<file path="src/rtl/execute_stage.sv">
// Execute stage: operand forwarding, ALU, branch resolution, EX/MEM register and data-memory request FSM.
// Build option FWD_MUX_EN: when defined, fwdA_sel/fwdB_sel/wb_fwd_data select forwarded operands.
package cpu_types_pkg;
    typedef enum logic [3:0] {
        ALU_SLL  = 4'd0,
        ALU_SRL  = 4'd1,
        ALU_ADD  = 4'd2,
        ALU_SUB  = 4'd3,
        ALU_AND  = 4'd4,
        ALU_OR   = 4'd5,
        ALU_XOR  = 4'd6,
        ALU_NOR  = 4'd7,
        ALU_SLT  = 4'd8,
        ALU_SLTU = 4'd9
    } aluop_t;
endpackage

module execute_stage
    import cpu_types_pkg::*;
#(
    parameter int DW = 32,
    parameter int RW = 5
) (
    input  logic          CLK,
    input  logic          nRST,
    input  logic          iHit,
    input  logic          flush,
    input  logic          dREN_in,
    input  logic          dWEN_in,
    input  logic          regWrite_in,
    input  logic          MemtoReg_in,
    input  logic          HALT_in,
    input  logic          aluSrc_in,
    input  logic          branch_in,
    input  logic          branchSel_in,
    input  logic [3:0]    ALUop_in,
    input  logic [DW-1:0] Imm_in,
    input  logic [DW-1:0] rdat1_in,
    input  logic [DW-1:0] rdat2_in,
    input  logic [DW-1:0] pcp4_in,
    input  logic [RW-1:0] wsel_in,
    input  logic [1:0]    fwdA_sel,
    input  logic [1:0]    fwdB_sel,
    input  logic [DW-1:0] wb_fwd_data,
    input  logic          dhit,
    input  logic [DW-1:0] dmemload,
    output logic          branch_taken,
    output logic [DW-1:0] branch_target,
    output logic          stall,
    output logic          dREN,
    output logic          dWEN,
    output logic [DW-1:0] daddr,
    output logic [DW-1:0] dstore,
    output logic [DW-1:0] alu_out_q,
    output logic [DW-1:0] load_q,
    output logic [RW-1:0] wsel_q,
    output logic          regWrite_q,
    output logic          MemtoReg_q,
    output logic          HALT_q,
    output logic          mem_valid,
    output logic [1:0]    state_dbg
);

    typedef enum logic [1:0] {
        IDLE = 2'd0,
        REQ  = 2'd1,
        DONE = 2'd2
    } mem_state_t;

    mem_state_t    state_q, state_d;
    logic [DW-1:0] rdat2_q, rdat2_d, alu_out_d, load_d;
    logic [RW-1:0] wsel_d;
    logic          dREN_q, dREN_d, dWEN_q, dWEN_d;
    logic          regWrite_d, MemtoReg_d, HALT_d;
    logic [DW-1:0] opa, fwd_b, opb, alu_res;
    logic          zero, en, mem_pending;

`ifdef FWD_MUX_EN
    always_comb begin
        case (fwdA_sel)
            2'b01:   opa = alu_out_q;
            2'b10:   opa = wb_fwd_data;
            default: opa = rdat1_in;
        endcase
        case (fwdB_sel)
            2'b01:   fwd_b = alu_out_q;
            2'b10:   fwd_b = wb_fwd_data;
            default: fwd_b = rdat2_in;
        endcase
    end
`else
    logic unused_fwd;
    assign unused_fwd = ^{fwdA_sel, fwdB_sel, wb_fwd_data};
    assign opa   = rdat1_in;
    assign fwd_b = rdat2_in;
`endif

    assign opb = aluSrc_in ? Imm_in : fwd_b;

    always_comb begin
        alu_res = '0;
        case (ALUop_in)
            ALU_SLL:  alu_res = opa << opb[4:0];
            ALU_SRL:  alu_res = opa >> opb[4:0];
            ALU_ADD:  alu_res = opa + opb;
            ALU_SUB:  alu_res = opa - opb;
            ALU_AND:  alu_res = opa & opb;
            ALU_OR:   alu_res = opa | opb;
            ALU_XOR:  alu_res = opa ^ opb;
            ALU_NOR:  alu_res = ~(opa | opb);
            ALU_SLT:  alu_res = {{(DW-1){1'b0}}, $signed(opa) < $signed(opb)};
            ALU_SLTU: alu_res = {{(DW-1){1'b0}}, opa < opb};
            default:  alu_res = '0;
        endcase
    end

    assign zero          = (alu_res == '0);
    assign branch_taken  = branch_in & (branchSel_in ? ~zero : zero);
    assign branch_target = pcp4_in + (Imm_in << 2);

    // A halted pipe never raises a new memory request.
    assign mem_pending = (dREN_q | dWEN_q) & ~HALT_q;

    // Cache handshake: dREN/dWEN stay asserted for every REQ cycle; the access
    // completes in the cycle dhit is high, and dhit outside REQ is ignored.
    always_comb begin
        state_d   = state_q;
        stall     = 1'b0;
        mem_valid = 1'b0;
        dREN      = 1'b0;
        dWEN      = 1'b0;
        load_d    = load_q;
        case (state_q)
            IDLE: begin
                if (mem_pending) begin
                    state_d = REQ;
                    stall   = 1'b1;
                end
            end
            REQ: begin
                dREN = dREN_q;
                dWEN = dWEN_q;
                if (dhit) begin
                    state_d = DONE;
                    if (dREN_q) load_d = dmemload;
                end else begin
                    stall = 1'b1;
                end
            end
            DONE: begin
                mem_valid = 1'b1;
                state_d   = IDLE;
            end
            default: state_d = IDLE;
        endcase
    end

    assign en = iHit & ~stall;

    always_comb begin
        alu_out_d  = alu_out_q;
        rdat2_d    = rdat2_q;
        wsel_d     = wsel_q;
        dREN_d     = dREN_q;
        dWEN_d     = dWEN_q;
        regWrite_d = regWrite_q;
        MemtoReg_d = MemtoReg_q;
        HALT_d     = HALT_q;
        if (en) begin
            if (flush) begin
                alu_out_d  = '0;
                rdat2_d    = '0;
                wsel_d     = '0;
                dREN_d     = 1'b0;
                dWEN_d     = 1'b0;
                regWrite_d = 1'b0;
                MemtoReg_d = 1'b0;
                HALT_d     = 1'b0;
            end else begin
                alu_out_d  = alu_res;
                rdat2_d    = fwd_b;
                wsel_d     = wsel_in;
                dREN_d     = dREN_in;
                dWEN_d     = dWEN_in;
                regWrite_d = regWrite_in;
                MemtoReg_d = MemtoReg_in;
                HALT_d     = HALT_in;
            end
        end
    end

    always_ff @(posedge CLK) begin
        if (!nRST) begin
            state_q    <= IDLE;
            alu_out_q  <= '0;
            rdat2_q    <= '0;
            load_q     <= '0;
            wsel_q     <= '0;
            dREN_q     <= 1'b0;
            dWEN_q     <= 1'b0;
            regWrite_q <= 1'b0;
            MemtoReg_q <= 1'b0;
            HALT_q     <= 1'b0;
        end else begin
            state_q    <= state_d;
            alu_out_q  <= alu_out_d;
            rdat2_q    <= rdat2_d;
            load_q     <= load_d;
            wsel_q     <= wsel_d;
            dREN_q     <= dREN_d;
            dWEN_q     <= dWEN_d;
            regWrite_q <= regWrite_d;
            MemtoReg_q <= MemtoReg_d;
            HALT_q     <= HALT_d;
        end
    end

    assign daddr     = alu_out_q;
    assign dstore    = rdat2_q;
    assign state_dbg = state_q;

endmodule

</file>
<file path="config.mk">
export PLATFORM = ihp-sg13g2
export DESIGN_NAME = execute_stage
export DESIGN_NICKNAME = d
export VERILOG_FILES = /design/src/rtl/execute_stage.sv
export SDC_FILE = /design/constraint.sdc
export NUM_CORES = 1
export LEC_CHECK = 0
export BUFFER_PORTS_ARGS = -buffer_cell sg13g2_buf_2
export CAP_MARGIN = 20
export CORE_AREA = 18 18 261 264
export CTS_BUF_LIST = sg13g2_buf_2
export DETAILED_ROUTE_END_ITERATION = 16
export DIE_AREA = 0 0 279 282
export HOLD_SLACK_MARGIN = 0.05
export PLACE_DENSITY_LB_ADDON = 0.12
export REMOVE_ABC_BUFFERS = 1
export SETUP_SLACK_MARGIN = 0.1
export SLEW_MARGIN = 40
export SYNTH_ARGS = -nofsm -noshare
export SYNTH_HDL_FRONTEND = slang
export SYNTH_SLANG_ARGS = --single-unit
export TNS_END_PERCENT = 100
</file>
<file path="constraint.sdc">
create_clock -name CLK -period 4.2 [get_ports CLK]
set_clock_uncertainty 0.1 [all_clocks]
set_input_delay 0.42 -clock CLK [delete_from_list [all_inputs] [get_ports CLK]]
set_output_delay 0.42 -clock CLK [all_outputs]
set_load 0.01 [all_outputs]
</file>
======== Word-level counts from Yosys, hierarchy flattened ========
Index checks and enable logic that the tools add are counted.
word-level totals
  flip-flop bits (word level) ............. 108
  bits of input ports ..................... 218
  output and inout bits ................... 175
  logic and storage cells ................. 66
cells by class
  $add $sub $neg .......................... 3
  $lt $le $gt $ge ......................... 2
  equal/unequal tests ..................... 13
  shift-type cells ........................ 2
  muxes and demuxes ....................... 20
  bitwise gates (word level) .............. 11
  reduce and logical (&&, ||, !) cells .... 5
operators by type and width
  cell                                                                   count
  32-bit one-hot mux with 10 select lines                                1
  32-bit two-way mux                                                     3
  32-bit adder                                                           2
  32-bit < comparator                                                    2
  32-bit AND                                                             1
  32-bit logical NOT                                                     1
  32-bit inverter                                                        1
  32-bit bitwise OR                                                      1
  32-bit by 5-bit << shifter with 32-bit output                          1
  32-bit by 5-bit right shift with 32-bit output                         1
  32-bit subtractor                                                      1
  32-bit XOR                                                             1
  4-bit by 3-bit equality test with 1-bit output, second input constant  4
  1-bit two-way mux                                                      11
  4-bit by 2-bit equality test with 1-bit output, second input constant  2
  4-bit equality test, second input constant                             2
  5-bit two-way mux                                                      1
  4-bit by 1-bit equality test with 1-bit output, second input constant  1
  4-bit logical NOT                                                      1
  2-bit two-way mux                                                      2
  2-bit inequality test, second input constant                           2
  2-bit one-hot mux with 2 select lines                                  1
  1-bit AND                                                              3
  1-bit inverter                                                         3
  7 further kinds                                                        7

======== Depth between registers and ports, before layout ========
Gate-level depths: netlist of the first run.
  depth after elaboration ................. 8
  depth in mapped cells ................... 27
  depth with buffers taken out ............ 20

======== Worst setup path after synthesis of the first run ========
Ideal clock, no wire load.
  kind .................................... input -> output
  from .................................... input port aluSrc_in
  to ...................................... output port branch_taken
  arrival ................................. 3453 ps
  required time ........................... 3680 ps
  path slack .............................. 227 ps
  cell stages on the path ................. 26
  path buffers ............................ 6
  cell sequence ........................... buf_16 > buf_16 > buf_16 > mux2_1 > buf_4 > xnor2_1 > and2_1 > nand4_1 > o21ai_1 > a21oi_1 > o21ai_1 > nand4_1 > o21ai_1 > buf_4 > a22oi_1 > o21ai_1 > buf_4 > a221oi_1 > nor2_2 > mux2_1 > a221oi_1 > nor2b_2 > and3_1 > nand4_1 > nor4_2 > mux2_1
between the ends
  cells in the longest elaborated chain, start to end .. 8
  elaborated cells on any way between the ends .. 16
  those cells by class .................... add/sub (2); order compare (2); shift (2); mux (3); bitwise (6); reduce/logical (1)
ends and longest elaborated chain
  item                                                       line  RTL
  start: declaration                                         33    input logic aluSrc_in,
  32-bit two-way mux (*)                                     98    assign opb = aluSrc_in ? Imm_in : fwd_b;
  branches (longest 2 deep; another with 32-bit subtractor)  -
  32-bit one-hot mux with 10 select lines (*)                102   case (ALUop_in)
  32-bit logical NOT (*)                                     117   assign zero = (alu_res == '0);
  1-bit inverter                                             118   assign branch_taken = branch_in & (branchSel_in ? ~zero : zero);
  1-bit two-way mux (*)                                      118
  1-bit AND (*)                                              118
  end: declaration                                           47    output logic branch_taken,
Mark *: on every way between the ends.

======== Final worst setup path of the first run ========
  from .................................... input port aluSrc_in
  to ...................................... register alu_out_q[1]
between the ends
  cells in the longest elaborated chain, start to end .. 5
  elaborated cells on any way between the ends .. 11
  those cells by class .................... add/sub (2); shift (2); mux (3); bitwise (4)
ends and longest elaborated chain
  item                                                       line  RTL
  32-bit two-way mux (*)                                     98
  branches (longest 2 deep; another with 32-bit subtractor)  -
  32-bit one-hot mux with 10 select lines (*)                102
  32-bit two-way mux (*)                                     170   if (flush) begin
  end signal: assignment                                     206   alu_out_q <= alu_out_d;
  end: declaration                                           54    output logic [DW-1:0] alu_out_q,
Marked as above.
A chain may end at the register's enable or synchronous reset.

==> results.sh, run 1 <==
export IMPL_status="complete, but fails checks"
export IMPL_violations="max-fanout violations, negative setup slack"
export IMPL_max_cap_violations=0
export IMPL_n_tap_cell=0
export IMPL_grt_setup_unrepaired="yes"
export IMPL_synth_xor_xnor_area_share_pct=5.82
export IMPL_netlist_instances=2167
export IMPL_yosys_warnings=1
export IMPL_ir_worst_vdd_uv=2030
export IMPL_critPathSlowestCell="mux2_1"
export IMPL_die_h_um=282
export IMPL_worstRegToRegCells=12
export IMPL_crit_type="primary input to register"
export IMPL_ys_ff_latch=108
export IMPL_cp_data_arrival_time_ns=5.33
export IMPL_gp_routability_congestion=0.633
export IMPL_initial_core_util_pct=44.7
export IMPL_synth_compound_area_share_pct=22.4
export IMPL_endpoint_kind="register"
export IMPL_synth_flop_cell="dfrbpq_1"
export IMPL_routedWlPerCell_um=26.6
export IMPL_synthTopCellsByCount="224 x buf_1, 211 x a21oi_1, 203 x nand2_1"
export IMPL_drive_gt1_share_pct=16.8
export IMPL_synth_mux_area_share_pct=13.2
export IMPL_grt_pass1_vias=18000
export IMPL_min_path_cells=5
export IMPL_ys_types=41
export IMPL_critPathMaxFanout=8
export IMPL_fillerInstances=3537
export IMPL_synth_comb_area_leader="simple AND/OR/NAND/NOR gates"
export IMPL_cp_common_cell="buf_1"
export IMPL_fanout_violations=1
export IMPL_antenna_found_initial=1
export IMPL_worstMarginPinSlew_ns=0.523
export IMPL_grt_max_degree=17
export IMPL_grtUsageTotal_pct=13.4
export IMPL_post_route_min_period_ns=5.11
export IMPL_start_kind="primary input"
export IMPL_core_area_mm2=0.0586
export IMPL_dieArea_mm2=0.0787
export IMPL_hold_viol=0
export IMPL_num_io_pins=393
export IMPL_clock_fmax_mhz=196
export IMPL_clkLatencyLatePin_ns=0.41
export IMPL_synth_cell_area_mm2=0.0262
export IMPL_critPathMaxStageDelay_ns=0.18
export IMPL_slew_headroom_pct=79.2
export IMPL_syn_area_per_cell_um2=12.1
export IMPL_n_antenna_cell=0
export IMPL_regToRegStartpoint="dREN_q"
export IMPL_crit_family="buffers and inverters"
export IMPL_cts_tree="done"
export IMPL_yosysMostFrequentCell="buf_1"
export IMPL_drt_vias_per_instance=5.92
export IMPL_setup_viol=3
export IMPL_path_buf_inv=53
export IMPL_synthTopCellsByArea="dfrbpq_1 20%, mux2_1 10%, a21oi_1 7.3%"
export IMPL_worstHoldStart="rdat2_in[27]"
export IMPL_rrSetupSlack_ns=2.21
export IMPL_slew_viol_final=0
export IMPL_cts_sinks=108
export IMPL_port_buffers=352
export IMPL_ant_nets=0
export IMPL_routed_wl_um=82900
export IMPL_fin_nets=3335
export IMPL_grt_pass1_wl_um=123000
export IMPL_powerDensity_mw_per_mm2=97.1
export IMPL_first_iter_violations=1323
export IMPL_finalCritPeriodShare_pct=122
export IMPL_vias=18500
export IMPL_finalSetupTns_ns=-2.26
export IMPL_cts_made_buffers=17
export IMPL_placement_rows=64
export IMPL_yosys_area_share_simple_pct=26.2
export IMPL_synth_top_cell_by_area="dfrbpq_1"
export IMPL_totalPowerFinal_w=0.00333
export IMPL_hold_path_end="dstore[27]"
export IMPL_seq_area_frac_synth_pct=20.2
export IMPL_htreeDepth=4
export IMPL_hp_class="primary input to register"
export IMPL_syn_to_final_growth_pct=30.9
export IMPL_clkSlewWorstSetupHoldPaths_ns=0.12
export IMPL_clk_path_buf_depth=2
export IMPL_die_w_um=279
export IMPL_dp_hpwl_um=68900
export IMPL_clock_root_buffer="buf_2"
export IMPL_p_leak_nw=1670
export IMPL_required_ns=4.42
export IMPL_drt_pass1_iterations=5
export IMPL_drc=0
export IMPL_finalWorstSetupSlack_ns=-0.906
export IMPL_rr_endpoint="dstore[29]"
export IMPL_synth_top_cell_area_share_pct=20.2
export IMPL_gr_total_overflow=0
-- timing repair --
action / 4_1_cts / 5_1_grt
endpoints found under the hold margin: 1 / 11
cloned: 0 / 0
endpoints found under the setup margin: 4 / 9
setup buffers: 107 / 33
pin swaps: 31 / 42
hold buffers: 1 / 10
resized for setup: 46 / 54
-- state kept, by name, summed over array words and instances, names as in the netlist --
register and cells:
regWrite_q 1, dWEN_q 1, HALT_q 1, load_q 32, alu_out_q 32, state_dbg 2, wsel_q 5, dstore 32
dREN_q 1, MemtoReg_q 1
-- power breakdown --
part	internal [W]	switching [W]	total [W]
logic	0.000716	0.000859	0.00158
clock network	0.0000830	0.000250	0.000335
registers	0.00141	0.0000124	0.00142
total	0.00221	0.00112	0.00333
-- cells by family after synthesis --
kind of cell | count (synthesis)
multiplexers | 172
other | 1
buffers and inverters | 399
flip-flops | 108
XOR/XNOR | 105
AND/OR/NAND/NOR | 801
AO/OA/AOI/OAI | 581
-- per-stage QoR --
stage                     setup slack [ns]  area, um2  utilization (%)  cells  hold slack [ns]
after global routing                 -1.04      34300             58.5   3119           0.0542
after detailed placement            -0.562      32300             55.1   2947            0.194
after floorplan                     -0.617      24400                -   1981            0.192
after CTS                           -0.235      33600             57.3   3076           0.0570
final                               -0.906      34300             58.5   3119            0.118
after global placement              -0.547      32300             55.1   2947            0.192
-- worst min-delay path, cell delays in order --
cell	delay [ns]
buf_2	0.06
inv_1	0.04
nor3_1	0.04
a21oi_1	0.04
nor2b_1	0.03
-- cell type report --
class / instances / area [um2] / area share, %
clock buffers: 17 / 154 / 0.450
multi-input cells: 1659 / 17900 / 52.3
repair buffers: 1117 / 9510 / 27.7
clock inverters: 4 / 21.8 / 0.0635
tie cells: 108 / 784 / 2.29
inverters: 106 / 593 / 1.73
flip-flops and latches: 108 / 5290 / 15.4
-- cells in the final DEF (no fill, tap or decap), types with 11 or more instances in the layout --
| cell | n |
|---|---|
| mux2_1 | 146 |
| xor2_1 | 25 |
| a22oi_1 | 79 |
| dfrbpq_1 | 108 |
| nor2b_1 | 77 |
| buf_8 | 18 |
| nor3_1 | 73 |
| a21o_1 | 37 |
| or2_1 | 25 |
| a21oi_1 | 205 |
| a221oi_1 | 53 |
| nand2b_1 | 27 |
| buf_2 | 429 |
| a21oi_2 | 12 |
| o21ai_1 | 194 |
| nand3_1 | 42 |
| dlygate4sd3_1 | 11 |
| nand4_1 | 13 |
| buf_1 | 661 |
| mux4_1 | 17 |
| nor3_2 | 12 |
| nand2_1 | 203 |
| nor4_2 | 13 |
| tiehi | 108 |
| xnor2_1 | 80 |
| inv_1 | 107 |
| and2_1 | 101 |
| nor2_1 | 166 |
-- routing by layer --
metal   part of all wire, %  up-vias  GRT usage, %  wire length [um]
Metal5                 0.79        -         0.158               651
Metal3                   46      846          22.5             37800
Metal4                  6.6       56         0.890              5460
Metal2                   47     8278          30.6             39000
Metal1                    -     9276             -                 -
-- how the worst max path moves through the flow --
stage	start	end	slack, ns	cells after the start
6_report	aluSrc_in	alu_out_q[1]	-0.91	62
5_1_grt	aluSrc_in	alu_out_q[1]	-1.04	65
4_1_cts	aluSrc_in	alu_out_q[1]	-0.24	62
3_5_place_dp	aluSrc_in	branch_taken	-0.56	29
3_3_place_gp	aluSrc_in	branch_taken	-0.55	29
2_1_floorplan	aluSrc_in	branch_taken	-0.62	20
No activity file was read; power rests on OpenSTA's default activity.
==> run 2: changes to the inputs <==
Settings changed: CELL_PAD_IN_SITES_DETAIL_PLACEMENT set to 1, CELL_PAD_IN_SITES_GLOBAL_PLACEMENT set to 1, CORE_AREA 18 18 261 264 to 18 18 266 269, DIE_AREA 0 0 279 282 to 0 0 284 287.
==> results.sh, run 2 (same netlist as run 1, synthesis figures left out) <==
export IMPL_status="complete, but fails checks"
export IMPL_violations="max-fanout violations, negative setup slack"
export IMPL_start_kind="primary input"
export IMPL_cts_made_buffers=17
export IMPL_slew_viol_final=0
export IMPL_antenna_found_initial=1
export IMPL_ir_worst_vdd_uv=2870
export IMPL_cp_common_cell="buf_1"
export IMPL_ant_nets=0
export IMPL_p_leak_nw=1520
export IMPL_power_internal_w=0.00221
export IMPL_fanout_violations=1
export IMPL_n_antenna_cell=0
export IMPL_die_h_um=287
export IMPL_dieArea_mm2=0.0815
export IMPL_crit_type="primary input to register"
export IMPL_grtUsageTotal_pct=14.5
export IMPL_clkLatencyLatePin_ns=0.42
export IMPL_vias=19200
export IMPL_clk_path_buf_depth=2
export IMPL_num_io_pins=393
export IMPL_fin_nets=3355
export IMPL_initial_core_util_pct=42.4
export IMPL_endpoint_kind="register"
export IMPL_dp_slack_ns=-0.492
export IMPL_critPathMaxStageDelay_ns=0.21
export IMPL_setup_viol=9
export IMPL_gr_total_overflow=0
export IMPL_n_tap_cell=0
export IMPL_dr_wl_metal4_um=7090
export IMPL_required_ns=4.42
export IMPL_drive_gt1_share_pct=16.9
export IMPL_grt_pass1_wl_um=137000
export IMPL_clkSlewWorstSetupHoldPaths_ns=0.09
export IMPL_first_iter_violations=1537
export IMPL_routed_wl_um=97000
export IMPL_powerDensity_mw_per_mm2=98.0
export IMPL_placed_area_mm2=0.0324
export IMPL_gp_routability_congestion=0.596
export IMPL_pwr_share_seq_pct=41.7
export IMPL_grt_setup_unrepaired="yes"
export IMPL_post_route_min_period_ns=4.83
export IMPL_max_cap_violations=0
export IMPL_critPathMaxFanout=7
export IMPL_utilization_pct=56.1
export IMPL_cp_data_arrival_time_ns=5.05
export IMPL_final_common_cell="buf_1"
export IMPL_wl_metal2_um=47900
export IMPL_drt_pass1_iterations=5
export IMPL_clock_fmax_mhz=207
export IMPL_switching_share_pct=34.8
export IMPL_worstMarginPinSlew_ns=0.515
export IMPL_hp_class="primary input to register"
export IMPL_cts_sinks=108
export IMPL_slew_headroom_pct=79.5
export IMPL_grt_pass1_vias=18900
export IMPL_port_buffers=352
export IMPL_htreeDepth=4
export IMPL_dp_hpwl_um=76900
export IMPL_power_share_clock_pct=10.0
export IMPL_finalInstanceArea_mm2=0.0347
export IMPL_core_area_mm2=0.0618
export IMPL_finalWorstSetupSlack_ns=-0.634
export IMPL_comb_power_share_pct=48.3
export IMPL_finalCritPeriodShare_pct=115
export IMPL_placement_rows=66
export IMPL_critPathSlowestCell="mux2_1"
export IMPL_syn_to_final_growth_pct=32.4
export IMPL_hold_viol=0
export IMPL_route_metal3_wl_um=41500
export IMPL_drt_vias_per_instance=6.12
export IMPL_p_sw_w=0.00118
export IMPL_grt_max_degree=17
export IMPL_die_w_um=284
export IMPL_drc=0
export IMPL_cts_tree="done"
export IMPL_final_cell_mix="665 x buf_1, 424 x buf_2, 203 x a21oi_1, 202 x nand2_1, 194 x o21ai_1"
export IMPL_clock_root_buffer="buf_2"
export IMPL_routedWlPerCell_um=30.9
## run 2: area by class of cell
| type | instances | area [um2] |
|---|---|---|
| fillers | 4861 | 27100 |
| multi-input cells | 1659 | 17900 |
| repair buffers | 1137 | 9900 |
| flip-flops and latches | 108 | 5290 |
| tie cells | 108 | 784 |
| inverters | 106 | 591 |
| clock buffers | 17 | 154 |
| clock inverters | 4 | 21.8 |
## run 2: power by group through the flow
| stage | sequential, W | combinational (W) | clock (W) |
|---|---|---|---|
| after global placement | 0.00145 | 0.00142 | 0 |
| after global routing | 0.00142 | 0.00177 | 0.000398 |
| after detailed placement | 0.00146 | 0.00147 | 0 |
| after floorplan | 0.00146 | 0.000776 | 0 |
| after CTS | 0.00142 | 0.00152 | 0.000355 |
| final | 0.00142 | 0.00164 | 0.000340 |
## run 2: critical path: cells and delay by family
family	cells	cell delay (ns)
buffers and inverters	37	2.67
AOI/OAI and AO/OA	8	1.02
xor gates and xnor gates	1	0.10
and+or+nand+nor	6	0.62
muxes	1	0.21
## run 2: per-layer routing
layer	GRT usage [%]	vias to the layer above	part of all wire [%]
Metal4	0.760	45	7.3
Metal1	-	9313	-
Metal5	0.139	-	0.53
Metal2	35.9	8958	49
Metal3	22.8	887	43
## run 2: final timing paths
| check | start | end | slack, ns | cells past startpoint |
|---|---|---|---|---|
| max | aluSrc_in | alu_out_q[20] | -0.63 | 53 |
| min reg2reg | wsel_q[4] | wsel_q[4] | 0.22 | 2 |
| max reg2reg | dREN_q | dstore[26] | 2.20 | 11 |
| min | wsel_in[2] | wsel_q[2] | 0.13 | 5 |
## run 2: timing repair
item,4_1_cts,5_1_grt
cloned,0,0
setup endpoints to repair,5,13
resized for setup,28,71
pin swaps,37,50
hold buffers,2,18
setup buffers,78,69
endpoints found under the hold margin,4,18
## run 2: metrics by stage
step / TNS (ns) / cells / power [W] / hold WS, ns
finish: -2.20 / 3139 / 0.00340 / 0.130
global route: -4.67 / 3139 / 0.00358 / 0.0520
CTS: -0.628 / 3052 / 0.00329 / 0.0660
detailed placement: -0.775 / 2951 / 0.00292 / 0.195
global placement: -0.431 / 2951 / 0.00288 / 0.191
floorplan: -10.73 / 1981 / 0.00224 / 0.192
==> run 3: changes to the inputs <==
Clock period 4.2 ns to 4.87 ns, I/O delays scaled along.
==> results.sh, run 3 (same netlist as run 1, synthesis figures left out) <==
export IMPL_grtUsageTotal_pct=13.2
export IMPL_final_cell_mix="396 x buf_2, 286 x buf_1, 209 x a21oi_1, 202 x nand2_1, 194 x o21ai_1"
export IMPL_critPathMaxStageDelay_ns=0.19
export IMPL_violations="max-fanout violations"
export IMPL_critPathSlowestCell="mux2_1"
export IMPL_p_leak_nw=1800
export IMPL_dp_slack_ns=0.0265
export IMPL_utilization_pct=49.8
export IMPL_slew_viol_final=0
export IMPL_dp_hpwl_um=71200
export IMPL_rrSetupSlack_ns=2.64
export IMPL_wl_metal2_um=41800
export IMPL_totalPowerFinal_w=0.00272
export IMPL_finalCritPeriodShare_pct=95.4
export IMPL_grt_setup_unrepaired="yes"
export IMPL_ant_nets=0
export IMPL_hold_viol=0
export IMPL_syn_to_final_growth_pct=17.4
export IMPL_cts_hold_buf=0
export IMPL_fanout_violations=1
export IMPL_cp_data_arrival_time_ns=4.06
export IMPL_htreeDepth=4
export IMPL_finalInstanceArea_mm2=0.0307
export IMPL_port_buffers=352
export IMPL_routedWlPerCell_um=31.1
export IMPL_n_tap_cell=0
export IMPL_final_common_cell="buf_2"
export IMPL_switching_share_pct=34.2
export IMPL_grt_pass1_vias=17300
export IMPL_antenna_found_initial=1
export IMPL_crit_type="primary input to primary output"
export IMPL_start_kind="primary input"
export IMPL_worstMarginPinSlew_ns=0.578
export IMPL_dieArea_mm2=0.0815
export IMPL_placed_area_mm2=0.0300
export IMPL_vias=16600
export IMPL_route_metal3_wl_um=38200
export IMPL_die_w_um=284
export IMPL_p_sw_w=0.000930
export IMPL_ir_worst_vdd_uv=1430
export IMPL_core_area_mm2=0.0618
export IMPL_drive_gt1_share_pct=17.4
export IMPL_die_h_um=287
export IMPL_hp_class="primary input to register"
export IMPL_status="complete, but fails checks"
export IMPL_clock_root_buffer="buf_2"
export IMPL_power_share_clock_pct=10.9
export IMPL_first_iter_violations=1026
export IMPL_hold_worst_slack_ns=0.135
export IMPL_clk_path_buf_depth=2
export IMPL_placement_rows=66
export IMPL_clock_fmax_mhz=215
export IMPL_clkLatencyLatePin_ns=0.46
export IMPL_cts_sinks=108
export IMPL_max_cap_violations=0
export IMPL_endpoint_kind="primary output"
export IMPL_cts_made_buffers=17
export IMPL_gp_routability_congestion=0.597
export IMPL_drt_vias_per_instance=6.18
export IMPL_critPathMaxFanout=5
export IMPL_post_route_min_period_ns=4.64
export IMPL_n_antenna_cell=0
export IMPL_slew_headroom_pct=77.0
export IMPL_initial_core_util_pct=42.4
export IMPL_comb_power_share_pct=44.1
export IMPL_power_internal_w=0.00179
export IMPL_num_io_pins=393
export IMPL_gr_total_overflow=0
export IMPL_routed_wl_um=83600
export IMPL_pwr_share_seq_pct=45.0
export IMPL_grt_pass1_wl_um=125000
export IMPL_dr_wl_metal4_um=3110
export IMPL_clkSlewWorstSetupHoldPaths_ns=0.15
export IMPL_grt_max_degree=17
export IMPL_powerDensity_mw_per_mm2=88.5
export IMPL_drt_pass1_iterations=5
export IMPL_required_ns=4.28
export IMPL_cts_tree="done"
export IMPL_drc=0
export IMPL_setup_viol=0
export IMPL_fin_nets=2905
export IMPL_finalWorstSetupSlack_ns=0.226
export IMPL_cp_common_cell="buf_2"
==> run 3: cell type report <==
cell class / instances / area (um2)
Clock inverter: 4 / 21.8
Inverter: 106 / 591
Timing Repair Buffer: 687 / 6040
Fill cell: 4777 / 31000
Tie cell: 108 / 784
Clock buffer: 17 / 154
Multi-Input combinational cell: 1659 / 17900
Sequential cell: 108 / 5290
==> run 3: timing repair <==
item | CTS | global route
pin swaps | 8 | 34
setup endpoints to repair | 1 | 5
resized for setup | 9 | 28
setup buffers | 5 | 28
==> run 3: critical path, delay by kind of cell <==
family	cells	cell delay, ns
buf+inv	9	0.94
compound gates	8	1.10
mux	3	0.48
simple gates	8	0.96
xor+xnor	1	0.09
==> run 3: routing by layer <==
layer	vias up	track usage, %	share of wire (%)
Metal1	8420	-	-
Metal2	7692	31.3	50
Metal3	470	22.0	46
Metal4	31	0.492	3.7
Metal5	-	0.131	0.50
==> run 3: final timing paths <==
kind | start | endpoint | cells after the start
min | dWEN_in | dWEN_q | 5
max reg2reg | dWEN_q | dstore[27] | 12
max | Imm_in[2] | branch_taken | 29
min reg2reg | wsel_q[4] | wsel_q[4] | 2
==> run 3: power groups by stage <==
stage	clock (W)	combinational [W]	sequential, W
after floorplan	0	0.000669	0.00126
after global placement	0	0.00112	0.00125
after detailed placement	0	0.00115	0.00126
after CTS	0.000316	0.00116	0.00122
after global routing	0.000353	0.00131	0.00122
final	0.000297	0.00120	0.00122
==> run 3: metrics by stage <==
step	std cells	TNS, ns
6_report	2689	0
5_1_grt	2689	-0.104
4_1_cts	2661	0
3_5_place_dp	2635	0
3_3_place_gp	2635	0
2_1_floorplan	1981	-0.0811
